**src/rtl/seq_divider_pkg.sv**
```systemverilog
// Shared definitions for the sequential RISC-V M-extension divider:
// op encodings, FSM states and the signed-overflow dividend constant.
package seq_divider_pkg;

  localparam logic [1:0] DIV_OP  = 2'b00;
  localparam logic [1:0] DIVU_OP = 2'b01;
  localparam logic [1:0] REM_OP  = 2'b10;
  localparam logic [1:0] REMU_OP = 2'b11;

  typedef enum logic [1:0] {
    IDLE = 2'b00,
    RUN  = 2'b01,
    SIGN = 2'b10,
    DONE = 2'b11
  } state_e;

  localparam logic [31:0] DIV_OVF_DIVIDEND = 32'h8000_0000;

  function automatic logic op_is_signed(input logic [1:0] op);
    return ~op[0];
  endfunction

  function automatic logic op_is_rem(input logic [1:0] op);
    return op[1];
  endfunction

endpackage

```
**src/rtl/seq_divider_if.sv**
```systemverilog
// Request/response bundle between the core and the divider.
// master = requesting core, slave = divider.
interface seq_divider_if #(parameter int DATA_WIDTH = 32);
  logic                  start_i;
  logic [1:0]            op_i;
  logic [DATA_WIDTH-1:0] dividend_i;
  logic [DATA_WIDTH-1:0] divisor_i;
  logic                  ready_o;
  logic                  valid_o;
  logic [DATA_WIDTH-1:0] result_o;
  logic                  div_by_zero_o;

  modport master (
    output start_i, op_i, dividend_i, divisor_i,
    input  ready_o, valid_o, result_o, div_by_zero_o
  );

  modport slave (
    input  start_i, op_i, dividend_i, divisor_i,
    output ready_o, valid_o, result_o, div_by_zero_o
  );
endinterface

```
**src/rtl/seq_divider_div_step.sv**
```systemverilog
// One combinational radix-2 restoring division step on unsigned magnitudes.
module div_step #(
  parameter int W = 32
) (
  input  logic [W-1:0] rem_i,
  input  logic [W-1:0] quot_i,
  input  logic [W-1:0] divisor_i,
  output logic [W-1:0] rem_o,
  output logic [W-1:0] quot_o
);
  logic [W:0] shifted;
  logic [W:0] diff;

  always_comb begin
    shifted = {rem_i, quot_i[W-1]};
    diff    = shifted - {1'b0, divisor_i};
    // Borrow out of the W+1-bit subtract means shifted < divisor: restore.
    if (!diff[W]) begin
      rem_o  = diff[W-1:0];
      quot_o = {quot_i[W-2:0], 1'b1};
    end else begin
      rem_o  = shifted[W-1:0];
      quot_o = {quot_i[W-2:0], 1'b0};
    end
  end
endmodule

```
**src/rtl/seq_divider.sv**
```systemverilog
// Iterative restoring divider for DIV/DIVU/REM/REMU, one quotient bit per cycle.
// Define SEQ_DIVIDER_EARLY_OUT_EN to bypass RUN for divide-by-zero and signed overflow.
module seq_divider
  import seq_divider_pkg::*;
#(
  parameter int DATA_WIDTH = 32,
  parameter int CNT_WIDTH  = 5
) (
  input  logic        clk,
  input  logic        reset,
  seq_divider_if.slave bus
);
  state_e                state_q, state_d;
  logic [DATA_WIDTH-1:0] rem_q, quot_q, dvsr_q, result_q;
  logic [DATA_WIDTH-1:0] step_rem, step_quot;
  logic [DATA_WIDTH-1:0] a_mag, b_mag, q_fix, r_fix;
  logic [CNT_WIDTH-1:0]  cnt_q;
  logic                  is_rem_q, qneg_q, rneg_q, dbz_q, dbz_out_q;
  logic                  accept, a_neg, b_neg, dvsr_zero, early;

  assign accept    = bus.start_i && (state_q == IDLE || state_q == DONE);
  assign a_neg     = op_is_signed(bus.op_i) & bus.dividend_i[DATA_WIDTH-1];
  assign b_neg     = op_is_signed(bus.op_i) & bus.divisor_i[DATA_WIDTH-1];
  assign a_mag     = a_neg ? -bus.dividend_i : bus.dividend_i;
  assign b_mag     = b_neg ? -bus.divisor_i  : bus.divisor_i;
  assign dvsr_zero = (bus.divisor_i == '0);

`ifdef SEQ_DIVIDER_EARLY_OUT_EN
  localparam logic [DATA_WIDTH-1:0] MIN_NEG = {1'b1, {(DATA_WIDTH-1){1'b0}}};
  logic ovf;
  assign ovf   = op_is_signed(bus.op_i) && (bus.dividend_i == MIN_NEG) && (&bus.divisor_i);
  assign early = dvsr_zero | ovf;
`else
  assign early = 1'b0;
`endif

  div_step #(.W(DATA_WIDTH)) u_step (
    .rem_i     (rem_q),
    .quot_i    (quot_q),
    .divisor_i (dvsr_q),
    .rem_o     (step_rem),
    .quot_o    (step_quot)
  );

  always_ff @(posedge clk) begin
    if (!reset) state_q <= IDLE;
    else        state_q <= state_d;
  end

  always_comb begin
    state_d = state_q;
    case (state_q)
      IDLE: if (accept) state_d = early ? SIGN : RUN;
      RUN:  if (cnt_q == '0) state_d = SIGN;
      SIGN: state_d = DONE;
      DONE: state_d = accept ? (early ? SIGN : RUN) : IDLE;
      default: state_d = IDLE;
    endcase
  end

  always_comb begin
    bus.ready_o = 1'b0;
    bus.valid_o = 1'b0;
    case (state_q)
      IDLE: bus.ready_o = 1'b1;
      DONE: begin
        bus.ready_o = 1'b1;
        bus.valid_o = 1'b1;
      end
      default: ;
    endcase
  end

  // Divide-by-zero quotient stays all-ones; remainder sign fix restores the dividend.
  assign q_fix = dbz_q  ? '1      : (qneg_q ? -quot_q : quot_q);
  assign r_fix = rneg_q ? -rem_q  : rem_q;

  always_ff @(posedge clk) begin
    if (!reset) begin
      rem_q     <= '0;
      quot_q    <= '0;
      dvsr_q    <= '0;
      cnt_q     <= '0;
      is_rem_q  <= 1'b0;
      qneg_q    <= 1'b0;
      rneg_q    <= 1'b0;
      dbz_q     <= 1'b0;
      result_q  <= '0;
      dbz_out_q <= 1'b0;
    end else if (accept) begin
      is_rem_q <= op_is_rem(bus.op_i);
      dvsr_q   <= b_mag;
      qneg_q   <= a_neg ^ b_neg;
      rneg_q   <= a_neg;
      dbz_q    <= dvsr_zero;
      cnt_q    <= CNT_WIDTH'(DATA_WIDTH - 1);
      rem_q    <= '0;
      quot_q   <= a_mag;
`ifdef SEQ_DIVIDER_EARLY_OUT_EN
      if (dvsr_zero) begin
        quot_q <= '1;
        rem_q  <= a_mag;
      end else if (ovf) begin
        quot_q <= MIN_NEG;
      end
`endif
    end else if (state_q == RUN) begin
      rem_q  <= step_rem;
      quot_q <= step_quot;
      if (cnt_q != '0) cnt_q <= cnt_q - CNT_WIDTH'(1);
    end else if (state_q == SIGN) begin
      result_q  <= is_rem_q ? r_fix : q_fix;
      dbz_out_q <= dbz_q;
    end
  end

  assign bus.result_o      = result_q;
  assign bus.div_by_zero_o = dbz_out_q;
endmodule
```
**src/flat_wrapper.sv**
```systemverilog
// flat-port wrapper written by rule: the top's interface ports become plain ports
module seq_divider_flat import seq_divider_pkg::*;
#(
  parameter int DATA_WIDTH = 32,
  parameter int CNT_WIDTH  = 5
)
  (clk, reset, bus_start_i, bus_op_i, bus_dividend_i, bus_divisor_i, bus_ready_o, bus_valid_o, bus_result_o, bus_div_by_zero_o);
  seq_divider_if #(.DATA_WIDTH(DATA_WIDTH)) bus_i ();
  input  logic clk;
  input  logic reset;
  input wire logic [$bits(bus_i.start_i)-1:0] bus_start_i;
  input wire logic [$bits(bus_i.op_i)-1:0] bus_op_i;
  input wire logic [$bits(bus_i.dividend_i)-1:0] bus_dividend_i;
  input wire logic [$bits(bus_i.divisor_i)-1:0] bus_divisor_i;
  output wire logic [$bits(bus_i.ready_o)-1:0] bus_ready_o;
  output wire logic [$bits(bus_i.valid_o)-1:0] bus_valid_o;
  output wire logic [$bits(bus_i.result_o)-1:0] bus_result_o;
  output wire logic [$bits(bus_i.div_by_zero_o)-1:0] bus_div_by_zero_o;
  assign bus_i.start_i = bus_start_i;
  assign bus_i.op_i = bus_op_i;
  assign bus_i.dividend_i = bus_dividend_i;
  assign bus_i.divisor_i = bus_divisor_i;
  assign bus_ready_o = bus_i.ready_o;
  assign bus_valid_o = bus_i.valid_o;
  assign bus_result_o = bus_i.result_o;
  assign bus_div_by_zero_o = bus_i.div_by_zero_o;
  seq_divider #(.DATA_WIDTH(DATA_WIDTH), .CNT_WIDTH(CNT_WIDTH)) u_core (.clk(clk), .reset(reset), .bus(bus_i));
endmodule
```
**config.mk**
```make
export PLATFORM = ihp-sg13g2
export DESIGN_NAME = seq_divider_flat
export DESIGN_NICKNAME = d
export VERILOG_FILES = /design/src/rtl/seq_divider_pkg.sv /design/src/rtl/seq_divider_if.sv /design/src/rtl/seq_divider_div_step.sv /design/src/rtl/seq_divider.sv /design/src/flat_wrapper.sv
export SDC_FILE = /design/constraint.sdc
export NUM_CORES = 1
export LEC_CHECK = 0
export BUFFER_PORTS_ARGS = -buffer_cell sg13g2_buf_2
export CAP_MARGIN = 10
export CORE_AREA = 30 30 292 295
export CTS_BUF_LIST = sg13g2_buf_8 sg13g2_buf_16
export CTS_CLUSTER_DIAMETER = 120
export DETAILED_ROUTE_END_ITERATION = 16
export DIE_AREA = 0 0 322 325
export HOLD_SLACK_MARGIN = 0.05
export PLACE_DENSITY = 0.56
export SYNTH_ARGS = -nofsm -noshare
export SYNTH_HDL_FRONTEND = slang
export SYNTH_SLANG_ARGS = --single-unit
export TNS_END_PERCENT = 30
```
**constraint.sdc**
```tcl
create_clock -name clk -period 2.4 [get_ports clk]
set_input_delay 0.36 -clock clk [delete_from_list [all_inputs] [get_ports clk]]
set_output_delay 0.36 -clock clk [all_outputs]
set_load 0.05 [all_outputs]
```
### After elaboration in Yosys (flattened, before gate mapping)

Cells that the tools add are included.

* add/sub/neg operators: 6
* equal/unequal tests: 5
* muxes and demuxes: 19
* bitwise operators: 7
* reduce and logical (&&, ||, !) cells: 13

Operators with widths (count)
* 2-to-1 mux 32 bit: 9
* negation 32 bit: 4
* subtractor 33 x 32 -> 33 bit: 1
* logical NOT 32 bit: 1
* 2-to-1 mux 5 bit: 3
* one-hot mux 2 bit (4 select lines): 1
* logical NOT 5 bit: 1
* nonzero test 5 bit: 1
* subtractor 5 x 1 -> 5 bit, second input constant: 1
* equality test 2 bit, second input constant: 2
* 2-to-1 mux 1 bit: 4
* 2-to-1 mux 2 bit: 2
* != test 2 x 1 -> 1 bit, second input constant: 2
* NOT 1 bit: 4
* AND reduction 2 bit: 2
* nonzero test 2 bit: 2
* OR reduction 2 bit: 2
* AND reduction 3 bit: 1
* AND 1 bit: 2
* equality test 2 x 1 -> 1 bit, second input constant: 1
* logical NOT 2 bit: 1
* logical AND 1 bit: 1
* logical OR 1 bit: 1
* bitwise XOR 1 bit: 1

* bits in registers: 140
* input bits: 69
* output and inout port bits: 35
* word-level logic and storage cells: 61

### Depth between registers and ports, before layout

Gate-level depths: netlist of the first run.

* word-level depth: 5
* mapped depth: 18

### Modules after synthesis

A second synthesis of the first run with hierarchy kept.

* cell total of the unflattened synthesis: 2009
* area total of the unflattened synthesis: 25347.8 um^2

Modules (own cells, without submodules)
* seq_divider: instances 1, cells each 1129, area an instance 16606.6 um^2, seq. area each 6858.4 um^2
* div_step: instances 1, cells each 880, area an instance 8741.2 um^2, seq. area each 0.0 um^2

### Worst setup path after synthesis of the first run

OpenSTA, ideal clock, no wires.

* path kind: input port to flip-flop
* start: in bus_dividend_i[1]
* end: reg u_core.quot_q[31]
* setup time: 0.117 ns
* arrival: 2.403 ns
* data required time: 2.283 ns
* slack: -0.121 ns
* stages on the path: 16
* buffers on the path: 3
* cells stage by stage: or4_1 -> nor4_2 -> nand3b_1 -> buf_1 -> nor4_2 -> nand4_1 -> buf_1 -> or4_1 -> or4_1 -> buf_1 -> nor4_2 -> and3_1 -> nor2b_1 -> o21ai_1 -> o21ai_1 -> and2_1

* word-level cells in the longest chain between the ends: 3

Ends and longest elaborated chain
* start: declaration: RTL line flat_wrapper.sv:13 `input wire logic [$bits(bus_i.dividend_i)-1:0] bus_dividend_i;`
* negation 32 bit: RTL line seq_divider.sv:24 `assign a_mag = a_neg ? -bus.dividend_i : bus.dividend_i;`
* 2-to-1 mux 32 bit: RTL line seq_divider.sv:24
* 2-to-1 mux 32 bit: RTL line seq_divider.sv:90 `end else if (accept) begin`
* end signal: assignment: RTL line seq_divider.sv:98 `quot_q <= a_mag;`
* end signal: assignment: RTL line seq_divider.sv:109 `quot_q <= step_quot;`
* end: declaration: RTL line seq_divider.sv:14 `logic [DATA_WIDTH-1:0] rem_q, quot_q, dvsr_q, result_q;`

Every way passes these cells.
A chain may end at the register's enable or synchronous reset.

### Worst setup path after layout of the first run

* start: reg u_core.dvsr_q[1]
* end: reg u_core.rem_q[23]

* word-level cells in the longest chain between the ends: 2

Ends and longest elaborated chain
* start: declaration: RTL line seq_divider.sv:14
* start signal: assignment: RTL line seq_divider.sv:92 `dvsr_q <= b_mag;`
* subtractor 33 x 32 -> 33 bit: RTL line seq_divider_div_step.sv:16 `diff = shifted - {1'b0, divisor_i};`
* 2-to-1 mux 32 bit: RTL line seq_divider_div_step.sv:18 `if (!diff[W]) begin`
* end signal: assignment: RTL line seq_divider.sv:108 `rem_q <= step_rem;`
* end: declaration: RTL line seq_divider.sv:14

Every way passes these cells.

==> impl_metrics.tcl, run 1 <==
set metrics [dict create \
    status "complete, but fails checks" \
    violations "max-fanout violations" \
    setup_viol 0 \
    synthDominantCellAreaShare_pct 34.9 \
    io_pins 104 \
    placed_area_um2 22200 \
    postLayoutCoreUtil_pct 34.9 \
    post-route-min-period_ns 2.32 \
    synth_xor_area_share_pct 12.5 \
    rsz0062_at_grt "true" \
    nets 1927 \
    r2r_slack_ns 0.08 \
    synth-compound-area-share_pct 17.3 \
    core_area_um2 69200 \
    fin_crit_sh_pct 96.6 \
    num_vias 10700 \
    leakage_nw 2890 \
    grt_pass1_wl_um 73500 \
    dp_hpwl_um 38400 \
    gp_congestion 0.502 \
    cts_made_buffers 49 \
    synth_simple_gate_area_share_pct 27.5 \
    path_clk_slew_ns 0.03 \
    start_kind "register" \
    ant_nets 0 \
    fp.dieW_um 322 \
    synthTopCellsByCount "159 x nor2_1, 156 x a21oi_1, 140 x dfrbpq_1" \
    fp.dieH_um 325 \
    synthTopCellsByArea "dfrbpq_1 35%, xnor2_1 7.9%, a21oi_1 7.2%" \
    first_pass_iters 4 \
    avgViaCountPerCell 5.75 \
    worstPathArrival_ns 2.57 \
    irDropWorstVdd_uv 12000 \
    insertion_delay_ns 0.38 \
    cap_violations 0 \
    track_usage_pct 5.90 \
    wl_per_cell_um 25.2 \
    cts-root-buf "buf_8" \
    finalMaxSlewViolations 0 \
    wl_um 47000 \
    p_total_mw 8.48 \
    clock_sinks 140 \
    first_global_vias 11000 \
    worstSetupPathType "register to register" \
    netlist_instances 1469 \
    synth_largest_area_cell "dfrbpq_1" \
    tap_cells 0 \
    hold_slack_ns 0.172 \
    drv_fanout 1 \
    setup_slack_ns 0.0817 \
    io_buffers 103 \
    drive_gt1_share_pct 11.9 \
    cp-end-kind "register" \
    fillers 4704 \
    antenna_found_initial 0 \
    fin_area_um2 24100 \
    drc_errors 0 \
    ys_ff_latch 140 \
    grt_max_degree 17 \
    grt-ovfl-total 0 \
    synth.most_common_cell "nor2_1" \
    synthFlopType "dfrbpq_1" \
    max-clock-path-buffers 3 \
    yosys_warnings 1 \
    synth_cell_types 36 \
    p_per_area_nw_per_um2 351 \
    cts.htree.levels 5 \
    dieArea_um2 105000 \
    drt_iter0_markers 513 \
    synth_comb_area_leader "simple AND/OR/NAND/NOR gates" \
    hold_viol_final 0 \
    hold_class "input pin to register" \
    place_ws_ns -0.190 \
    num_rows 70 \
    max_slew_margin_pct 83.2 \
    worstMarginPinSlew_ns 0.421 \
    cts_tree "done" \
    critPathMaxFanout 8 \
    syn_to_final_growth_pct 22.7 \
    antenna_cells 0 \
    start_util_pct 28.4 \
    ys_seq_area_share_pct 34.9 \
    muxShareOfSynthArea_pct 1.01 \
    netlist_area_um2 19700 \
    skew_ns 0.00576 \
    cp.required_ns 2.66 \
    avgSynthCellArea_um2 13.4 \
    max_freq_mhz 431 \
]
per-layer routing:
metal | vias up | routed length, µm | global-route usage, %
Metal4 | 0 | 797 | 0
Metal2 | 4834 | 25800 | 14.6
Metal5 | - | 0 | 0
Metal1 | 5757 | - | -
Metal3 | 153 | 20500 | 9.46
critical path, stage by stage, from the launching register on:
cell and delay, ns:
dfrbpq_2 0.22, nor2b_2 0.11, o21ai_1 0.10, a221oi_1 0.18, buf_2 0.12, o21ai_1 0.07
o21ai_1 0.13, buf_4 0.15, o21ai_1 0.06, a21o_1 0.13, a22oi_1 0.07, nand3b_1 0.11
mux2_2 0.26, nor2_2 0.16, buf_8 0.13, nand4_1 0.12, nand3b_1 0.06
state kept, by name (all words and copies together) (netlist names):
name and cells:
u_core.dbz_q 1, u_core.quot_q 32, u_core.rneg_q 1, u_core.cnt_q 5, u_core.qneg_q 1, u_core.state_q 2
u_core.bus.div_by_zero_o 1, u_core.bus.result_o 32, u_core.is_rem_q 1, u_core.rem_q 32, u_core.dvsr_q 32
final timing paths:
check | from | end | cells past startpoint
max | u_core.dvsr_q[1] | u_core.rem_q[23] | 16
min | bus_op_i[1] | u_core.is_rem_q | 3
max reg2reg | u_core.dvsr_q[1] | u_core.rem_q[23] | 16
min reg2reg | u_core.bus.result_o[9] | u_core.bus.result_o[9] | 2
area by class of cell:
class	instances	area (µm²)	share of cell area (%)
Clock inverter	12	65.3	0.271
Inverter	52	283	1.17
Tie cell	140	1020	4.21
Clock buffer	49	1500	6.23
Timing Repair Buffer	337	2740	11.3
Multi-Input combinational cell	1138	11700	48.3
Sequential cell	140	6870	28.5
cells in the final DEF (no fill, tap or decap), types with 3 or more instances in the layout:
| master | synthesis | layout |
|---|---|---|
| a21oi_2 | 0 | 8 |
| xor2_1 | 63 | 63 |
| or3_1 | 8 | 8 |
| dfrbpq_1 | 140 | 132 |
| nand2b_1 | 46 | 46 |
| tiehi | 1 | 140 |
| nor2_1 | 159 | 159 |
| nand4_1 | 21 | 21 |
| buf_1 | 125 | 217 |
| a22oi_1 | 12 | 12 |
| nand2_1 | 135 | 134 |
| dfrbpq_2 | 0 | 8 |
| and3_1 | 10 | 10 |
| and4_1 | 4 | 4 |
| mux2_1 | 11 | 10 |
| a221oi_1 | 42 | 42 |
| a21o_1 | 6 | 6 |
| nand3_1 | 41 | 41 |
| nor2b_1 | 38 | 33 |
| nor3_1 | 64 | 52 |
| nor2_2 | 3 | 3 |
| a21oi_1 | 156 | 148 |
| nor4_2 | 9 | 11 |
| nor3_2 | 1 | 13 |
| or4_1 | 8 | 8 |
| inv_1 | 52 | 64 |
| buf_2 | 9 | 113 |
| nor4_1 | 7 | 5 |
| and2_1 | 15 | 15 |
| nand3b_1 | 18 | 18 |
| o21ai_1 | 130 | 130 |
| buf_16 | 0 | 16 |
| nor2b_2 | 1 | 6 |
| xnor2_1 | 107 | 107 |
| buf_8 | 0 | 37 |
| buf_4 | 4 | 3 |
| or2_1 | 20 | 20 |
cell families (layout without fill, tap and decap cells):
group / Yosys count / after routing
AOI/OAI and AO/OA: 346 / 346
other: 1 / 140
xor gates and xnor gates: 170 / 170
and+or+nand+nor: 611 / 611
muxes: 11 / 11
buffers and inverters: 190 / 450
DFF: 140 / 140
stage by stage:
stage	TNS [ns]	instances
finish	0	1868
global route	-1.26	1868
CTS	0	1858
detailed placement	-1.96	1795
global placement	-0.941	1795
floorplan	-0.376	1608
what timing repair did:
action	CTS	global route
pin swaps	3	34
endpoints found under the setup margin	34	40
gates resized for setup	4	45
setup buffers	2	10
hold buffers	0	0
report_power, final:
| part | switching [mW] | total, mW | internal, mW |
|---|---|---|---|
| sequential | 0.140 | 3.55 | 3.41 |
| combinational | 1.15 | 2.03 | 0.882 |
| clock | 0.901 | 2.90 | 1.99 |
Note: power is estimated with default switching activity, not from simulation.
==> run 2, diff against run 1 <==
Settings changed: ABC_AREA set to 1, CORE_AREA 30 30 292 295 to 30 30 289 292, DIE_AREA 0 0 322 325 to 0 0 319 322, PLACE_DENSITY 0.56 to 0.54.
Clock period 2.4 ns to 2.6 ns, I/O delays scaled along.
==> run 2 against run 1 <==
Net effect:
- core utilization increased by 2.5 points
- first-iteration DRC count fell by 4.5%
- largest power group is now combinational logic
- die area shrank 1.8%
- hold slack better by 0.053 ns
- synthesized cell count is 2.5% higher
- maximum frequency down 26%
- clock skew rose by 0.0016 ns
- critical path type unchanged
- the flow finishes with violations (max-fanout violations, negative setup slack)
- sequential power grew 1%
- final cell count is 13% higher
- total power is 18% higher
==> impl_metrics.tcl, run 2 <==
set metrics [dict create \
    status "complete, but fails checks" \
    violations "max-fanout violations, negative setup slack" \
    cts_tree "done" \
    io_buffers 103 \
    grt_max_degree 17 \
    drt_iter0_markers 490 \
    path_clk_slew_ns 0.03 \
    fin_crit_sh_pct 121 \
    fp.dieW_um 319 \
    dieArea_um2 103000 \
    tns_ns -10.12 \
    placed_area_um2 22600 \
    avgViaCountPerCell 5.36 \
    irDropWorstVdd_uv 13200 \
    drc_errors 0 \
    dp_hpwl_um 38800 \
    synthDominantCellAreaShare_pct 35.6 \
    finalMaxSlewViolations 0 \
    cts-root-buf "buf_8" \
    crit_top_cell "buf_1" \
    ys_ff_latch 140 \
    synth_largest_area_cell "dfrbpq_1" \
    start_util_pct 28.5 \
    leakage_nw 2740 \
    max_freq_mhz 318 \
    setup_slack_ns -0.548 \
    wl_per_cell_um 22.9 \
    grt-ovfl-total 0 \
    register_area_um2 6870 \
    wl_um 48400 \
    hold_class "input pin to register" \
    cp_slowest_cell "dfrbpq_2" \
    drive_gt1_share_pct 16.2 \
    antenna_found_initial 0 \
    cp.required_ns 2.84 \
    critPathMaxFanout 5 \
    synth.most_common_cell "nand2_1" \
    syn_to_final_growth_pct 30.9 \
    start_kind "register" \
    setup_viol 47 \
    cts.htree.levels 5 \
    max_stage_delay_ns 0.20 \
    fillers 4543 \
    synth_simple_gate_area_share_pct 26.5 \
    ant_nets 0 \
    muxShareOfSynthArea_pct 0 \
    fin_area_um2 25200 \
    final_cell_mix "364 x buf_1, 215 x a21oi_1, 208 x nand2_1" \
    first_global_vias 11300 \
    first_pass_iters 5 \
    nets 2169 \
    track_usage_pct 6.08 \
    grt_pass1_wl_um 73800 \
    final_common_cell "buf_1" \
    hold_viol_final 0 \
    post-route-min-period_ns 3.15 \
    clock_sinks 140 \
    hold_buffers 0 \
    netlist_area_um2 19300 \
    drv_fanout 1 \
    dp.cells 1969 \
    instances_no_fill 2110 \
    cap_violations 0 \
    worstMarginPinSlew_ns 0.415 \
    worstPathArrival_ns 3.39 \
    gp_congestion 0.502 \
    worstSetupPathType "register to register" \
    tap_cells 0 \
    num_rows 69 \
    synth_cell_types 36 \
    num_vias 11300 \
    netlist_instances 1506 \
    core_area_um2 67500 \
    synthTopCellsByArea "dfrbpq_1 36%, a21oi_1 10%, nand2_1 9.5%" \
    cts_made_buffers 49 \
    yosys_warnings 1 \
    antenna_cells 0 \
    max-clock-path-buffers 3 \
    synth-compound-area-share_pct 20.4 \
    synth_comb_area_leader "simple AND/OR/NAND/NOR gates" \
    ys_seq_area_share_pct 35.6 \
    rsz0062_at_grt "true" \
    avgSynthCellArea_um2 12.8 \
    multi_input_area_um2 10600 \
    cp-end-kind "register" \
    fp.dieH_um 322 \
    insertion_delay_ns 0.37 \
    synthTopCellsByCount "253 x nand2_1, 222 x a21oi_1, 179 x o21ai_1" \
    max_slew_margin_pct 83.5 \
    synth_xor_area_share_pct 7.01 \
    p_per_area_nw_per_um2 395 \
    skew_ns 0.00733 \
    io_pins 104 \
    synthFlopType "dfrbpq_1" \
]
-- run 2: critical path, delay by kind of cell, from the launching register on --
kind | cells | cell delay (ns)
compound gates | 2 | 0.17
buf+inv | 29 | 1.90
simple gates | 6 | 0.72
flops | 1 | 0.20
-- run 2: worst paths after layout --
path / startpoint / to / slack [ns] / cells after the start
setup / recovery: u_core.rem_q[0] / u_core.bus.result_o[9] / -0.55 / 37
hold / removal: bus_start_i / u_core.state_q[0] / 0.23 / 3
setup reg to reg: u_core.rem_q[0] / u_core.bus.result_o[9] / -0.55 / 37
hold reg to reg: u_core.bus.div_by_zero_o / u_core.bus.div_by_zero_o / 0.30 / 2
-- run 2: final cells by class --
cell class,instances,area share (%)
tie,140,4.03
sequential,140,27.2
clock buffer,49,5.97
timing repair buffer,496,16.6
multi-input combinational,1125,42.2
inverter,148,3.69
clock inverter,12,0.259
-- run 2: what timing repair did --
action	CTS	global route
pin swaps	39	47
setup endpoints to repair	47	58
setup buffers	62	29
resized for setup	45	38
hold endpoints to repair	0	0
-- run 2: power breakdown --
group | internal [mW] | switching [mW] | total, mW
clock network | 1.84 | 0.843 | 2.68
logic | 1.63 | 2.06 | 3.69
registers | 3.40 | 0.191 | 3.59
total | 6.87 | 3.09 | 9.96
-- run 2: through the flow --
step	total power [mW]	utilization [%]	setup slack [ns]	hold WS [ns]
6_report	9.96	37.4	-0.548	0.225
2_1_floorplan	5.67	-	-0.193	0.277
5_1_grt	10.6	37.4	-0.745	0.209
3_3_place_gp	6.54	33.4	-0.470	0.285
3_5_place_dp	6.57	33.4	-0.462	0.294
4_1_cts	9.82	36.9	-0.307	0.193
-- run 2: logic make-up (layout without fill, tap and decap cells) --
| logic type | after synthesis | in the layout |
|---|---|---|
| other | 1 | 140 |
| AO/OA/AOI/OAI | 423 | 423 |
| AND/OR/NAND/NOR | 609 | 609 |
| buffers and inverters | 240 | 705 |
| flip-flops | 140 | 140 |
| XOR/XNOR | 93 | 93 |
-- run 2: metal layers --
layer | wire [µm] | up-vias | global-route usage, %
Metal5 | 0 | - | 0
Metal4 | 1090 | 0 | 0
Metal3 | 19600 | 169 | 9.16
Metal2 | 27700 | 4994 | 15.9
Metal1 | - | 6154 | -
==> run 3, diff against run 2 <==
Settings changed: ABC_AREA 1 to not set, CORE_AREA 30 30 289 292 to 30 30 292 295, DIE_AREA 0 0 319 322 to 0 0 322 325.
==> run 3 against run 2 <==
Net effect:
- the flow finishes with violations (max-fanout violations)
- maximum frequency up 28%
- setup slack better by 0.70 ns
- sequential share of layout area up 1.7 points
- wire length down 3.0%
- core utilization down 3.1 points
- sequential cell count unchanged
- die area up 1.9%
- cell area down 6.0%
- critical endpoint is now u_core.bus.result_o[31]
- non-clock buffer count down 194
- register-to-register slack better by 0.70 ns
- first-iteration DRC count down 22%
==> impl_metrics.tcl, run 3 (synthesized netlist as in run 1, its figures left out) <==
set metrics [dict create \
    path_clk_slew_ns 0.03 \
    cp-end-kind "register" \
    track_usage_pct 5.84 \
    final_cell_mix "186 x buf_1, 159 x nor2_1, 156 x a21oi_1" \
    wl_metal3_um 21200 \
    p_per_area_nw_per_um2 326 \
    status "complete, but fails checks" \
    r2r-end "u_core.bus.result_o[31]" \
    cap_violations 0 \
    cp.required_ns 2.84 \
    io_buffers 103 \
    final_common_cell "buf_1" \
    start_kind "register" \
    worstMarginPinSlew_ns 0.499 \
    io_pins 104 \
    placed_area_um2 22000 \
    multi_input_area_um2 11500 \
    fin_area_um2 23700 \
    grt_max_degree 17 \
    insertion_delay_ns 0.37 \
    p_total_mw 7.72 \
    skew_ns 0.00572 \
    finalMaxSlewViolations 0 \
    startpoint "u_core.quot_q[1]" \
    tap_cells 0 \
    worstPathArrival_ns 2.70 \
    num_rows 70 \
    drive_gt1_share_pct 10.2 \
    drc_errors 0 \
    max-clock-path-buffers 3 \
    dieArea_um2 105000 \
    cp-endpoint "u_core.bus.result_o[31]" \
    core_area_um2 69200 \
    critPathMaxFanout 5 \
    start_util_pct 28.4 \
    avgViaCountPerCell 5.80 \
    cts_tree "done" \
    violations "max-fanout violations" \
    cts.htree.levels 5 \
    crit_family "simple AND/OR/NAND/NOR gates" \
    gp_congestion 0.500 \
    post-route-min-period_ns 2.45 \
    r2r_slack_ns 0.15 \
    cp_cell_sequence "or4_1, nor4_2, nand4_1, buf_2, nor4_2, nand4_1, or4_1, or3_1, nor4_2, nand2b_2, mux2_1, o21ai_1, o21ai_1, o21ai_1" \
    leakage_nw 2920 \
    first_global_vias 10800 \
    syn_to_final_growth_pct 20.4 \
    grt_pass1_wl_um 72500 \
    fin_crit_sh_pct 94.3 \
    grt-ovfl-total 0 \
    drt_iter0_markers 382 \
    cp_num_buf_inv 1 \
    antenna_found_initial 0 \
    hold_viol_final 0 \
    hold_class "input pin to register" \
    wl_um 46900 \
    fillers 4688 \
    dp_hpwl_um 38100 \
    num_vias 10600 \
    whs_path_depth 3 \
    hold_slack_ns 0.205 \
    clock_sinks 140 \
    reg2reg_from "u_core.quot_q[1]" \
    cts-root-buf "buf_8" \
    cp.depth 14 \
    rr_worst_depth 14 \
    irDropWorstVdd_uv 8200 \
    worstSetupPathType "register to register" \
    cp_slowest_cell "or4_1" \
    cts_made_buffers 49 \
    rsz0062_at_grt "true" \
    max_freq_mhz 408 \
    dr_wl_metal4_um 1100 \
    max_slew_margin_pct 80.1 \
    metal2_length_um 24500 \
    register_area_um2 6860 \
    ant_nets 0 \
    first_pass_iters 4 \
    nets 1892 \
    instances_no_fill 1833 \
    dp.cells 1766 \
    fp.dieW_um 322 \
    wl_per_cell_um 25.6 \
    setup_viol 0 \
    drv_fanout 1 \
    max_stage_delay_ns 0.29 \
    fp.dieH_um 325 \
    antenna_cells 0 \
]
## run 3: cell count changes in the layout (fill, tap and decap cells not counted), moves of 35 or more
cell,change
a21oi_1,-59
a221oi_1,+40
buf_1,-178
inv_1,-61
nand2_1,-73
nand2_2,-53
nand3_1,-86
nor2_1,+64
nor3_1,+58
o21ai_1,-49
xnor2_1,+42
xor2_1,+35
## run 3: cell type report
cell class / count / area share (%)
clock inverters: 12 / 0.276
repair buffers: 302 / 10.4
clock buffers: 49 / 6.35
tie cells: 140 / 4.29
multi-input cells: 1138 / 48.6
inverters: 52 / 1.19
flip-flops and latches: 140 / 29.0
## run 3: how the worst min path moves through the flow
| stage | from | endpoint |
|---|---|---|
| finish | bus_op_i[1] | u_core.is_rem_q |
| global route | bus_op_i[1] | u_core.is_rem_q |
| CTS | bus_op_i[1] | u_core.is_rem_q |
| detailed placement | u_core.bus.result_o[28] | u_core.bus.result_o[28] |
| global placement | u_core.bus.result_o[25] | u_core.bus.result_o[25] |
| floorplan | u_core.dvsr_q[30] | u_core.dvsr_q[30] |
## run 3: worst min-delay path: cells and delay by family
kind,cells,cell delay [ns]
AO/OA/AOI/OAI,1,0.05
AND/OR/NAND/NOR,1,0.04
buffers and inverters,1,0.06
## run 3: per-stage QoR
step | TNS, ns | setup slack, ns | utilization (%)
6_report | 0 | 0.148 | 34.2
5_1_grt | -0.0495 | -0.0307 | 34.2
4_1_cts | 0 | 0.0864 | 34.1
3_5_place_dp | -0.109 | -0.0528 | 31.8
3_3_place_gp | -0.121 | -0.0549 | 31.8
2_1_floorplan | 0 | 0.0495 | -
## run 3: repair_timing
| item | in CTS | in global routing |
|---|---|---|
| hold buffers | 0 | 0 |
| resized for setup | 0 | 7 |
| setup endpoints to repair | 0 | 34 |
| setup buffers | 0 | 6 |
## run 3: layer usage
| metal | share of wire (%) | global-route usage (%) | up-vias |
|---|---|---|---|
| Metal4 | 2.3 | 0.0561 | 0 |
| Metal3 | 45 | 9.74 | 174 |
| Metal5 | 0 | 0 | - |
| Metal2 | 52 | 13.9 | 4770 |
| Metal1 | - | - | 5683 |
## run 3: report_power, final
part | switching, mW | internal (mW)
registers | 0.132 | 3.14
logic | 1.02 | 0.745
clock network | 0.842 | 1.84
